File: config.mk
export PLATFORM = asap7
export DESIGN_NAME = mbscore_pic
export DESIGN_NICKNAME = d
export VERILOG_FILES = /design/src/rtl/mbscore_pic.sv
export SDC_FILE = /design/constraint.sdc
export NUM_CORES = 1
export LEC_CHECK = 0
export BUFFER_PORTS_ARGS = -buffer_cell BUFx2_ASAP7_75t_R
export CORE_MARGIN = 1
export CORE_UTILIZATION = 40
export CORNER = TC
export CTS_CLUSTER_DIAMETER = 15
export DETAILED_ROUTE_END_ITERATION = 7
export PLACE_DENSITY = 0.76
export SLEW_MARGIN = 20
export SYNTH_ARGS = -nofsm -noshare
export SYNTH_HDL_FRONTEND = slang
export SYNTH_SLANG_ARGS = --single-unit
export TNS_END_PERCENT = 5
File: constraint.sdc
# times in ps, capacitances in fF
create_clock -name clk -period 635 [get_ports clk]
set_input_delay 0 -clock clk [delete_from_list [all_inputs] [get_ports clk]]
set_output_delay 0 -clock clk [all_outputs]
set_load 2 [all_outputs]
File: src/rtl/mbscore_pic.sv
// Programmable interrupt controller: edge-captured requests, per-source enables,
// fixed lowest-index priority, and a claim/EOI handshake over the CPU bus.
module mbscore_pic #(
    parameter int                    N_SRC      = 8,
    parameter int                    ADDR_WIDTH = 32,
    parameter int                    DATA_WIDTH = 32,
    parameter logic [ADDR_WIDTH-1:0] BASE_ADDR  = 32'h0000_FF00
) (
    input  logic                  clk,
    input  logic                  rst,
    input  logic [N_SRC-1:0]      irq_src,
    input  logic                  cpu_int_dis,
    input  logic [ADDR_WIDTH-1:0] bus_addr,
    input  logic [DATA_WIDTH-1:0] bus_wdata,
    input  logic                  bus_re,
    input  logic                  bus_we,
    output logic [DATA_WIDTH-1:0] bus_rdata,
    output logic                  bus_oe,
    output logic                  int_vec
);

    typedef enum logic [1:0] {
        ST_IDLE    = 2'd0,
        ST_REQ     = 2'd1,
        ST_CLAIMED = 2'd2
    } state_t;

    state_t           state_reg, state_next;
    logic [N_SRC-1:0] irq_prev_reg, pending_reg, pending_next, enable_reg, enable_next;
    logic [N_SRC-1:0] active, rise, w1c_mask, claim_mask;
    logic [4:0]       insvc_id_reg, insvc_id_next, winner;
    logic             int_vec_reg, int_vec_next, re_prev_reg;
    logic             hit, wr_hit, claim_fire, eoi;
    logic [1:0]       sel;

    assign hit    = (bus_addr[ADDR_WIDTH-1:4] == BASE_ADDR[ADDR_WIDTH-1:4]);
    assign sel    = bus_addr[3:2];
    assign wr_hit = bus_we & hit;
    assign active = pending_reg & enable_reg;

    always_comb begin
        winner = '0;
        for (int i = N_SRC - 1; i >= 0; i--) begin
            if (active[i]) winner = 5'(i);
        end
    end

    // A held read strobe claims only once: the side effect needs a fresh bus_re.
    assign claim_fire = bus_re & ~bus_we & ~re_prev_reg & hit & (sel == 2'd2)
                      & (state_reg == ST_REQ) & (active != '0);
    assign eoi        = wr_hit & (sel == 2'd2) & (state_reg == ST_CLAIMED);
    assign w1c_mask   = (wr_hit && sel == 2'd0) ? bus_wdata[N_SRC-1:0] : '0;

    generate
        for (genvar gi = 0; gi < N_SRC; gi++) begin : g_src
            assign rise[gi]       = irq_src[gi] & ~irq_prev_reg[gi];
            assign claim_mask[gi] = claim_fire && (winner == 5'(gi));
        end
    endgenerate

    // New edges win over any clear arriving in the same cycle.
    assign pending_next  = (pending_reg & ~w1c_mask & ~claim_mask) | rise;
    assign enable_next   = (wr_hit && sel == 2'd1) ? bus_wdata[N_SRC-1:0] : enable_reg;
    assign insvc_id_next = claim_fire ? winner : insvc_id_reg;

    always_ff @(posedge clk or posedge rst) begin
        if (rst) begin
            state_reg    <= ST_IDLE;
            irq_prev_reg <= '0;
            pending_reg  <= '0;
            enable_reg   <= '0;
            insvc_id_reg <= '0;
            int_vec_reg  <= 1'b0;
            re_prev_reg  <= 1'b0;
        end else begin
            state_reg    <= state_next;
            irq_prev_reg <= irq_src;
            pending_reg  <= pending_next;
            enable_reg   <= enable_next;
            insvc_id_reg <= insvc_id_next;
            int_vec_reg  <= int_vec_next;
            re_prev_reg  <= bus_re;
        end
    end

    always_comb begin
        state_next = state_reg;
        case (state_reg)
            ST_IDLE:    if (active != '0 && !cpu_int_dis) state_next = ST_REQ;
            ST_REQ:     if (claim_fire) state_next = ST_CLAIMED;
                        else if (active == '0) state_next = ST_IDLE;
            ST_CLAIMED: if (eoi) state_next = ST_IDLE;
            default:    state_next = ST_IDLE;
        endcase
    end

    // The pulse marks only the IDLE->REQ entry, so it lasts exactly one cycle.
    always_comb begin
        int_vec_next = (state_reg == ST_IDLE) && (state_next == ST_REQ);
    end

    assign int_vec = int_vec_reg;

    always_comb begin
        bus_rdata = '0;
        if (bus_re && hit) begin
            case (sel)
                2'd0: bus_rdata = DATA_WIDTH'(pending_reg);
                2'd1: bus_rdata = DATA_WIDTH'(enable_reg);
                2'd2: if (state_reg == ST_REQ && active != '0)
                          bus_rdata = DATA_WIDTH'({1'b1, 26'b0, winner});
                default: bus_rdata = DATA_WIDTH'({22'b0, state_reg, 3'b0, insvc_id_reg});
            endcase
        end
    end

    assign bus_oe = bus_re & hit & ~bus_we;

    logic unused_bits;
    assign unused_bits = &{1'b0, bus_addr[1:0], bus_wdata[DATA_WIDTH-1:N_SRC]};

endmodule
==> results of run 1 <==
synthesized netlist by cell type (all sizes together):
cell type	n	share of area, %
AO21	6	1.7
OA21	17	5.7
AO222	3	1.7
AOI211	1	0.58
TIEHI	1	0.14
OR2	6	1.7
DFFASRHQN	31	39
TIELO	1	0.14
AO32	2	0.77
INV	31	4.5
AND5	1	0.39
NOR2	7	2.0
AO211	1	0.77
OA22	6	2.9
OA222	1	0.58
OAI22	1	0.48
NOR3	3	1.6
AND4	5	1.7
BUF	27	6.9
OAI21	3	1.2
AO22	5	2.2
OR5	9	3.5
OA211	7	2.7
OR3	11	3.2
OR4	12	4.1
AND3	4	1.2
AOI21	1	0.39
NAND2	23	6.7
AND2	6	1.7
metrics by stage:
stage / instances / worst slack [ps]
detailed placement: 382 / 325
global placement: 380 / 327
floorplan: 282 / 352
finish: 456 / 291
CTS: 454 / 293
global route: 456 / 281
power by group:
part	leakage (µW)	switching, µW	internal, µW
logic	0.0271	10.7	10.9
clock network	0.000964	21.0	20.5
registers	0.00599	0.336	46.8
total	0.0340	32.1	78.2
area by class of cell:
class | instances | share of cell area (%)
inverters | 31 | 3.18
flip-flops and latches | 31 | 27.6
well taps | 62 | 4.24
multi-input cells | 141 | 35.0
clock inverters | 1 | 0.171
repair buffers | 131 | 22.7
clock buffers | 7 | 1.74
tie cells | 52 | 5.33
per-layer routing:
metal  share of wire (%)  track usage (%)  vias up
M1                     -                -     1078
M2                    33             16.4     1451
M3                    48             16.4      202
M4                    13             4.11       50
M5                   5.9             2.74        0
M6                     0                0        0
M7                     0                0        -
cell families (layout without fill, tap and decap cells):
logic type	count (synthesis)	count (layout)	share of synthesized area, %
other	2	52	0.290
AOI/OAI and AO/OA	54	54	21.7
and+or+nand+nor	87	87	27.8
buffers and inverters	58	170	11.3
DFF	31	31	38.9
worst max-delay path by stage:
stage          slack [ps]                      start                       end  depth (start not counted)
2_1_floorplan         352  enable_reg[0]$_DFFE_PP0P_  pending_reg[3]$_DFF_PP0_                          6
3_3_place_gp          327  enable_reg[0]$_DFFE_PP0P_  pending_reg[3]$_DFF_PP0_                          5
3_5_place_dp          325  enable_reg[0]$_DFFE_PP0P_  pending_reg[3]$_DFF_PP0_                          5
4_1_cts               293  enable_reg[4]$_DFFE_PP0P_              bus_rdata[2]                          6
5_1_grt               281  enable_reg[4]$_DFFE_PP0P_              bus_rdata[2]                          6
6_report              291  enable_reg[3]$_DFFE_PP0P_              bus_rdata[2]                          6
timing repair:
item                                    CTS  global route
endpoints found under the setup margin    0             0
hold buffers                             64             2
endpoints found under the hold margin    58             2
worst max-delay path: stages, from the launching register on:
cell and delay [ps]:
DFFASRHQNx1 85, OA22x2 35, AND4x1 48, NOR3x1 31, AO222x2 45, AND2x2 21, BUFx2 22
==> qor.csv, run 1 <==
stage,metric,value,unit
setup_path,crit path launch type,flop,
sta,RSZ-0062 raised after global routing,no,
place,dpl hpwl,568,µm
run_status,outcome,finished clean,
yosys,Synth Register Bits,31,
sta,fin crit share,54.1,%
cells_and_area,Fill cells,418,
cts,clk sinks,31,
sta,Slew @ Worst Pin,148,ps
sta,post-route setup TNS,0,ps
cells_and_area,most frequent cells in the layout,"134 x BUFx2, 31 x INVx1, 31 x DFFASRHQNx1, 31 x TIEHIx1, 23 x NAND2x1",
setup_path,reg2reg path depth,5,
die,Core Area,72.3,µm²
setup_path,critical path endpoint category,output port,
place,placed inst area,37.0,µm²
route,routed vias/inst,6.10,
yosys,Gate Count Post-Synth,232,
sta,Relative slew margins,53.8,%
cts,Bufs on Longest Clock Path,2,
route,WL final,751,µm
die,Die Height,10.7,µm
setup_path,launch instance of the worst register-to-register path,enable_reg[0]$_DFFE_PP0P_,
cts,post-CTS sizing,0,
die,die extent in x,10.7,µm
cells_and_area,storage element area,11.8,µm²
power_and_ir_drop,Leak,0.0340,µW
setup_path,reg2reg setup slack,312,ps
grt,number of global-route vias before repair,2723,
cells_and_area,"commonest non-fill, non-tap cell in the layout",BUFx2,
sta,Max Freq,2910,MHz
die,# rows,31,
sta,Slew Limit Fails,0,
sta,Worst Skew,7.87,ps
cts,CTS Buf Count,5,
route,M3 WL,359,µm
sta,WHS,2.41,ps
grt,gr usage total,8.11,%
place,GP Congestion,0.533,
cells_and_area,layout net count,470,
die,IO Pins,111,
route,Iteration-0 DRC Markers,34,
yosys,synthesized area per cell,0.130,µm²
cts,CTS tree,built,
die,die area,114,µm²
yosys,sequential-to-total area share from yosys stat,38.9,%
route,overall via count from detail_route,2781,
route,drc violations,0,
cells_and_area,multi-input logic area,14.9,µm²
sta,final-report hold violation count,0,
place,IO Port Bufs,63,
cts,"Reg clk slew, reported paths",37,ps
cts,CTS root buffer,BUFx2,
yosys,Syn. warnings,1,
route,Pre-antenna DRT Iters,3,
power_and_ir_drop,P per Cell Area,2590,mW/mm²
grt,Overflow after GRT,0,
cts,post-CTS setup buffers,0,
route,Avg WL per Cell,1.65,µm
power_and_ir_drop,Total Power,110,µW
grt,largest net degree at the start of global routing,18,
cells_and_area,share of cells above drive strength 1,47.5,%
cts,Skew-Pair Late Insertion Delay,54,ps
hold_path,HP Start,bus_wdata[5],
run,number of max-cap violations,0,
route,DRT antenna net count,0,
sta,fin crit period,344,ps
setup_path,CP Data Required Time,635,ps
cells_and_area,Area Overhead vs Synth,41.2,%
yosys,Cell variety after synth,32,
grt,first-pass GRT wire length,1.19,mm
yosys,synthesized area,30.2,µm²
setup_path,CP max FO,5,
cts,CTS HTree Levels,2,
route,wl on M2,247,µm
cells_and_area,Ant. Diodes,0,
hold_path,worst hold path endpoint,pending_reg[5]$_DFF_PP0_,
sta,Final setup viols,0,
setup_path,RR Endpoint,pending_reg[3]$_DFF_PP0_,
power_and_ir_drop,Peak VDD IR,0.738,mV
die,Initial Utilization,41.8,%
setup_path,Setup Crit Path Kind,flop to output port,
hold_path,HP Class,input pin to flop,
route,wire length on M4,99,µm
cells_and_area,final core utilization,59.0,%
hold_path,WHS Path Cells,5,
cells_and_area,Finished Cell Area,42.6,µm²
setup_path,WP data arrival,344,ps
Power figures use the tool's default switching activity.
==> inputs of run 2 (changes only) <==
==> constraint.sdc (replaced) <==
# times in ps, capacitances in fF
create_clock -name clk -period 320 [get_ports clk]
set_input_delay 0 -clock clk [delete_from_list [all_inputs] [get_ports clk]]
set_output_delay 0 -clock clk [all_outputs]
set_load 2 [all_outputs]
==> run 2 against run 1 <==
Power increased by 98%. Largest cell class unchanged. Critical endpoint is now bus_rdata[0]. Final cell count increased by 4.8%. Design area increased by 4.9%. Clock-buffer cell count unchanged. Setup slack got worse by 290 ps. Utilization increased by 2.9 points. Critical path type unchanged. Wire length increased by 5.3%. Die area unchanged. Highest routed layer unchanged. Clock skew decreased by 2.4 ps.
==> qor.csv, run 2 (synthesis gave the netlist of run 1 again) <==
stage,metric,value,unit,change
cells_and_area,share of cells above drive strength 1,50.7,%,was 47.5%
cts,Skew-Pair Late Insertion Delay,52,ps,was 54 ps
cts,Bufs on Longest Clock Path,2,,unchanged
place,placed inst area,37.8,µm²,was 37.0 µm²
place,GP Congestion,0.530,,was 0.533
cells_and_area,final core utilization,61.9,%,was 59.0%
place,dpl cells,392,,was 382
setup_path,CP Data Required Time,320,ps,was 635 ps
setup_path,CP max FO,4,,was 5
route,Avg WL per Cell,1.65,µm,about the same
sta,Relative slew margins,57.9,%,was 53.8%
cts,clk sinks,31,,unchanged
sta,Max Freq,3170,MHz,
sta,post-route setup TNS,0,ps,unchanged
cells_and_area,Ant. Diodes,0,,unchanged
cells_and_area,Final Non-Filler Cells,478,,was 456
route,Iteration-0 DRC Markers,50,,was 34
hold_path,HP Start,bus_wdata[0],,was bus_wdata[5]
sta,RSZ-0062 raised after global routing,yes,,was no
setup_path,WP data arrival,315,ps,was 344 ps
route,Pre-antenna DRT Iters,4,,was 3
die,IO Pins,111,,unchanged
place,IO Port Bufs,63,,unchanged
run,number of max-cap violations,0,,unchanged
cells_and_area,Finished Cell Area,44.7,µm²,was 42.6 µm²
setup_path,Setup Crit Path Kind,flop to output port,,unchanged
cts,CTS HTree Levels,2,,unchanged
die,Initial Utilization,41.8,%,unchanged
sta,Slew Limit Fails,0,,unchanged
cells_and_area,Area Overhead vs Synth,48.1,%,was 41.2%
grt,Overflow after GRT,0,,unchanged
sta,Slew @ Worst Pin,135,ps,was 148 ps
sta,fin crit period,315,ps,
route,WL final,791,µm,was 751 µm
setup_path,Setup crit start,enable_reg[0]$_DFFE_PP0P_,,was enable_reg[3]$_DFFE_PP0P_
cts,CTS root buffer,BUFx2,,unchanged
power_and_ir_drop,P per Cell Area,4890,mW/mm²,was 2590 mW/mm²
route,routed vias/inst,5.98,,was 6.10
power_and_ir_drop,Leak,0.0385,µW,was 0.0340 µW
place,dpl hpwl,587,µm,was 568 µm
setup_path,launch instance of the worst register-to-register path,pending_reg[0]$_DFF_PP0_,,was enable_reg[0]$_DFFE_PP0P_
grt,largest net degree at the start of global routing,18,,unchanged
grt,number of global-route vias before repair,2827,,"was 2,723"
setup_path,critical path endpoint category,output port,,unchanged
cts,CTS Buf Count,5,,unchanged
cells_and_area,most frequent cells in the layout,"132 x BUFx2, 31 x INVx1, 31 x DFFASRHQNx1, 31 x TIEHIx1, 26 x BUFx3",,"was 134 x BUFx2, 31 x INVx1, 31 x DFFASRHQNx1, 31 x TIEHIx1, 23 x NAND2x1"
run_status,outcome,finished clean,,unchanged
cts,"Reg clk slew, reported paths",33,ps,was 37 ps
die,die area,114,µm²,unchanged
cells_and_area,layout net count,492,,was 470
sta,fin crit share,98.4,%,
cells_and_area,"commonest non-fill, non-tap cell in the layout",BUFx2,,unchanged
hold_path,HP Class,input pin to flop,,unchanged
sta,final-report hold violation count,0,,unchanged
sta,Final setup viols,0,,unchanged
die,# rows,31,,unchanged
sta,setup slack after layout,4.97,ps,was 291 ps
cells_and_area,Fill cells,379,,was 418
grt,first-pass GRT wire length,1.25,mm,was 1.19 mm
power_and_ir_drop,Peak VDD IR,1.56,mV,was 0.738 mV
setup_path,crit path launch type,flop,,unchanged
cts,CTS tree,built,,unchanged
sta,Worst Skew,5.51,ps,was 7.87 ps
route,DRT antenna net count,0,,unchanged
route,drc violations,0,,unchanged
die,Core Area,72.3,µm²,unchanged
die,Die Height,10.7,µm,unchanged
route,overall via count from detail_route,2858,,"was 2,781"
die,die extent in x,10.7,µm,unchanged
grt,gr usage total,8.50,%,was 8.11%
place,pre-CTS setup slack,36.0,ps,was 325 ps
==> run 2: cell count changes in the layout (fill, tap and decap cells not counted), sizes merged <==
cell | before | now
BUF | 138 | 160
==> run 2: routing by layer <==
layer	track usage (%)	routed length, µm	vias to the layer above
M1	-	-	1120
M2	16.8	257	1496
M3	17.2	376	196
M4	3.97	104	46
M5	3.68	54	0
M6	0	0	0
M7	0	0	-
==> run 2: final cells by class <==
cell class                 instances  area [µm²]  share of cell area, %
timing repair buffer             153        11.5                   25.8
multi-input combinational        141        15.2                   34.0
sequential                        31        11.8                   26.3
tap                               62        1.81                   4.04
clock inverter                     1      0.0729                  0.163
inverter                          31        1.36                   3.03
clock buffer                       7       0.744                   1.66
tie                               52        2.27                   5.08
==> run 2: worst max-delay path, cell delays in order (launching register included) <==
cell and delay (ps):
DFFASRHQNx1 65, BUFx3 24, OR2x2 23, OA211x2 40, AO211x2 30, AO222x2 42, AND3x1 18, BUFx3 20
==> run 2: repair_timing <==
item                       in CTS  in global routing
setup buffers                  10                  3
hold endpoints to repair       42                  5
pin swaps                       2                  4
hold buffers                   60                  5
gates resized for setup         1                  2
setup endpoints to repair       3                  3
gates cloned                    0                  0
==> run 2: through the flow <==
stage | hold slack (ps) | total power (µW)
final | 2.27 | 219
after global routing | 1.38 | 225
after CTS | 0.818 | 217
after detailed placement | 6.60 | 126
after global placement | 6.64 | 126
after floorplan | -10.4 | 117
==> run 2: power breakdown <==
part | total, µW | leakage (µW) | internal (µW) | switching, µW
combinational | 42.9 | 0.0316 | 21.4 | 21.5
clock | 82.0 | 0.000964 | 40.6 | 41.4
sequential | 93.6 | 0.00599 | 93.0 | 0.647
total | 219 | 0.0385 | 155 | 63.6
==> run 2: path summary, 6_finish.rpt <==
check | slack, ps | end | depth (start not counted)
worst max-delay path | 5 | bus_rdata[0] | 7
worst min-delay path | 2 | enable_reg[0]$_DFFE_PP0P_ | 4
worst max register to register | 19 | pending_reg[3]$_DFF_PP0_ | 6
worst min register to register | 55 | insvc_id_reg[1]$_DFFE_PP0P_ | 1
max in group asynchronous | 222 | pending_reg[1]$_DFF_PP0_ | 5
min in group asynchronous | 7 | pending_reg[5]$_DFF_PP0_ | 4
==> inputs of run 3 (changes only) <==
--- a/config.mk
+++ b/config.mk
@@ -11,6 +11,7 @@
 export CORNER = TC
 export CTS_CLUSTER_DIAMETER = 15
 export DETAILED_ROUTE_END_ITERATION = 7
+export HOLD_SLACK_MARGIN = 3.0
 export PLACE_DENSITY = 0.76
 export SLEW_MARGIN = 20
 export SYNTH_ARGS = -nofsm -noshare
==> run 3 against run 2 <==
Die area unchanged. Critical path depth unchanged. First-iteration DRC count increased by 8.0%. Design area is 0.33% higher. Utilization grew 0.20 points. Clock-buffer cell count did not move. Fmax hardly changed. Final cell count up 0.42%. Setup slack improved by 0.19 ps. Non-clock buffer count up 2. Wire length decreased by 0.63%. Via count about the same.
==> qor.csv, run 3 (synthesis gave the netlist of run 1 again) <==
stage,metric,value,unit,change
setup_path,slowest cell delay on critical path,65,ps,about the same
route,M3 WL,372,µm,was 376 µm
cts,clk sinks,31,,unchanged
route,wl on M2,260,µm,was 257 µm
cells_and_area,share of cells above drive strength 1,51.0,%,was 50.7%
die,die area,114,µm²,unchanged
hold_path,HP Class,input pin to flop,,unchanged
setup_path,WP data arrival,315,ps,about the same
hold_path,HP Start,bus_wdata[5],,was bus_wdata[0]
sta,RSZ-0062 raised after global routing,yes,,unchanged
die,IO Pins,111,,unchanged
cts,Bufs on Longest Clock Path,2,,unchanged
setup_path,Setup Crit Path Kind,flop to output port,,unchanged
sta,Max Freq,3180,MHz,was 3170 MHz
setup_path,critical path endpoint category,output port,,unchanged
sta,setup slack after layout,5.16,ps,was 4.97 ps
cts,Skew-Pair Late Insertion Delay,52,ps,about the same
route,Avg WL per Cell,1.64,µm,was 1.65 µm
cells_and_area,layout net count,494,,was 492
power_and_ir_drop,Internal,155,µW,about the same
place,pre-CTS setup slack,36.0,ps,unchanged
sta,fin crit period,315,ps,about the same
power_and_ir_drop,Clk pwr share,37.5,%,about the same
setup_path,most frequent CP cell,BUFx3,,unchanged
sta,Relative slew margins,57.9,%,about the same
setup_path,CP Data Required Time,320,ps,about the same
cts,CTS root buffer,BUFx2,,unchanged
place,GP Congestion,0.530,,unchanged
die,Core Area,72.3,µm²,unchanged
setup_path,CP cell instances,BUFx3 > OR2x2 > OA211x2 > AO211x2 > AO222x2 > AND3x1 > BUFx3,,unchanged
cts,CTS HTree Levels,2,,unchanged
route,wire length on M4,98,µm,was 104 µm
power_and_ir_drop,sw frac,29.0,%,was 29.1%
setup_path,crit path launch type,flop,,unchanged
setup_path,cell family with most CP delay,compound AO/OA/AOI/OAI gates,,unchanged
hold_path,WHS Path Cells,5,,was 4
cells_and_area,Ant. Diodes,0,,unchanged
grt,number of global-route vias before repair,2854,,"was 2,827"
place,dpl hpwl,587,µm,unchanged
sta,Worst Skew,5.57,ps,was 5.51 ps
power_and_ir_drop,Peak VDD IR,1.83,mV,was 1.56 mV
cells_and_area,"commonest non-fill, non-tap cell in the layout",BUFx2,,unchanged
sta,post-route setup TNS,0,ps,unchanged
cts,CTS tree,built,,unchanged
route,drc violations,0,,unchanged
setup_path,CP max FO,4,,unchanged
power_and_ir_drop,sequential power share,43.0,%,was 42.8%
cells_and_area,Area Overhead vs Synth,48.6,%,was 48.1%
route,routed vias/inst,5.96,,was 5.98
setup_path,RR Endpoint,pending_reg[3]$_DFF_PP0_,,unchanged
sta,Final setup viols,0,,unchanged
place,placed inst area,37.8,µm²,unchanged
route,overall via count from detail_route,2859,,"was 2,858"
grt,largest net degree at the start of global routing,18,,unchanged
run,number of max-cap violations,0,,unchanged
sta,Slew @ Worst Pin,135,ps,about the same
die,# rows,31,,unchanged
place,dpl cells,392,,unchanged
route,Iteration-0 DRC Markers,54,,was 50
power_and_ir_drop,Switch Pwr,63.2,µW,was 63.6 µW
grt,first-pass GRT wire length,1.25,mm,about the same
sta,Slew Limit Fails,0,,unchanged
die,Initial Utilization,41.8,%,unchanged
sta,final-report hold violation count,0,,unchanged
die,die extent in x,10.7,µm,unchanged
setup_path,launch instance of the worst register-to-register path,pending_reg[0]$_DFF_PP0_,,unchanged
cts,"Reg clk slew, reported paths",32,ps,was 33 ps
route,DRT antenna net count,0,,unchanged
route,WL final,786,µm,was 791 µm
setup_path,Bufs and invs on worst path,2,,unchanged
route,Pre-antenna DRT Iters,4,,unchanged
place,IO Port Bufs,63,,unchanged
power_and_ir_drop,Comb pwr share,19.5,%,was 19.6%
power_and_ir_drop,P per Cell Area,4850,mW/mm²,was 4890 mW/mm²
cells_and_area,Finished Cell Area,44.9,µm²,was 44.7 µm²
die,Die Height,10.7,µm,unchanged
setup_path,reg2reg setup slack,18,ps,was 19 ps
setup_path,reg2reg path depth,6,,unchanged
run_status,outcome,finished clean,,unchanged
grt,Overflow after GRT,0,,unchanged
power_and_ir_drop,Leak,0.0389,µW,was 0.0385 µW
cts,CTS Buf Count,5,,unchanged
sta,fin crit share,98.4,%,about the same
setup_path,critical path's slowest cell,DFFASRHQNx1,,unchanged
hold_path,worst hold path endpoint,pending_reg[5]$_DFF_PP0_,,was enable_reg[0]$_DFFE_PP0P_
cells_and_area,Final Non-Filler Cells,480,,was 478
cells_and_area,most frequent cells in the layout,"134 x BUFx2, 31 x INVx1, 31 x DFFASRHQNx1, 31 x TIEHIx1, 26 x BUFx3",,"was 132 x BUFx2, 31 x INVx1, 31 x DFFASRHQNx1, 31 x TIEHIx1, 26 x BUFx3"
grt,gr usage total,8.52,%,was 8.50%
## run 3: area by class of cell
class / count / area (µm²)
multi-input combinational: 141 / 15.2
tie: 52 / 2.27
clock buffer: 7 / 0.744
inverter: 31 / 1.36
fill: 378 / 27.4
timing repair buffer: 155 / 11.7
tap: 62 / 1.81
sequential: 31 / 11.8
clock inverter: 1 / 0.0729
## run 3: how the worst max path moves through the flow
stage / startpoint / depth (start not counted) / to
after global routing: enable_reg[0]$_DFFE_PP0P_ / 7 / bus_rdata[0]
after global placement: pending_reg[3]$_DFF_PP0_ / 5 / pending_reg[3]$_DFF_PP0_
after floorplan: enable_reg[0]$_DFFE_PP0P_ / 6 / pending_reg[3]$_DFF_PP0_
after detailed placement: pending_reg[3]$_DFF_PP0_ / 5 / pending_reg[3]$_DFF_PP0_
after CTS: enable_reg[0]$_DFFE_PP0P_ / 7 / bus_rdata[0]
final: enable_reg[0]$_DFFE_PP0P_ / 7 / bus_rdata[0]
## run 3: metrics by stage
stage	power, µW	util, %	hold slack [ps]
2_1_floorplan	117	-	-10.4
3_3_place_gp	126	52.2	6.64
3_5_place_dp	126	52.2	6.60
4_1_cts	217	61.4	4.90
5_1_grt	224	62.1	5.89
6_report	218	62.1	5.85
## run 3: power by group through the flow
stage | registers (µW) | clock network [µW] | logic (µW)
3_5_place_dp | 96.8 | 0 | 29.4
5_1_grt | 93.6 | 85.7 | 44.7
4_1_cts | 93.6 | 82.1 | 41.5
2_1_floorplan | 96.8 | 0 | 20.2
6_report | 93.6 | 81.8 | 42.5
3_3_place_gp | 96.8 | 0 | 29.1
## run 3: timing repair
action                     in CTS  in global routing
cloned                          0                  0
gates resized for setup         1                  2
hold endpoints to repair       42                  1
hold buffers                   66                  1
setup buffers                  10                  3
setup endpoints to repair       3                  3
pin swaps                       2                  4
## run 3: worst reg2reg max path: stages (launching register included)
cell         delay [ps]
DFFASRHQNx1          71
OA22x2               39
AND4x1               22
OR4x1                63
OR5x1                55
AO32x1               33
BUFx2                19
## run 3: metal layers
layer	vias up	global-route usage (%)	part of all wire [%]
M3	189	17.4	47
M1	1124	-	-
M2	1501	16.8	33
M5	0	3.60	7.0
M6	0	0	0
M4	45	4.00	12
M7	-	0	0
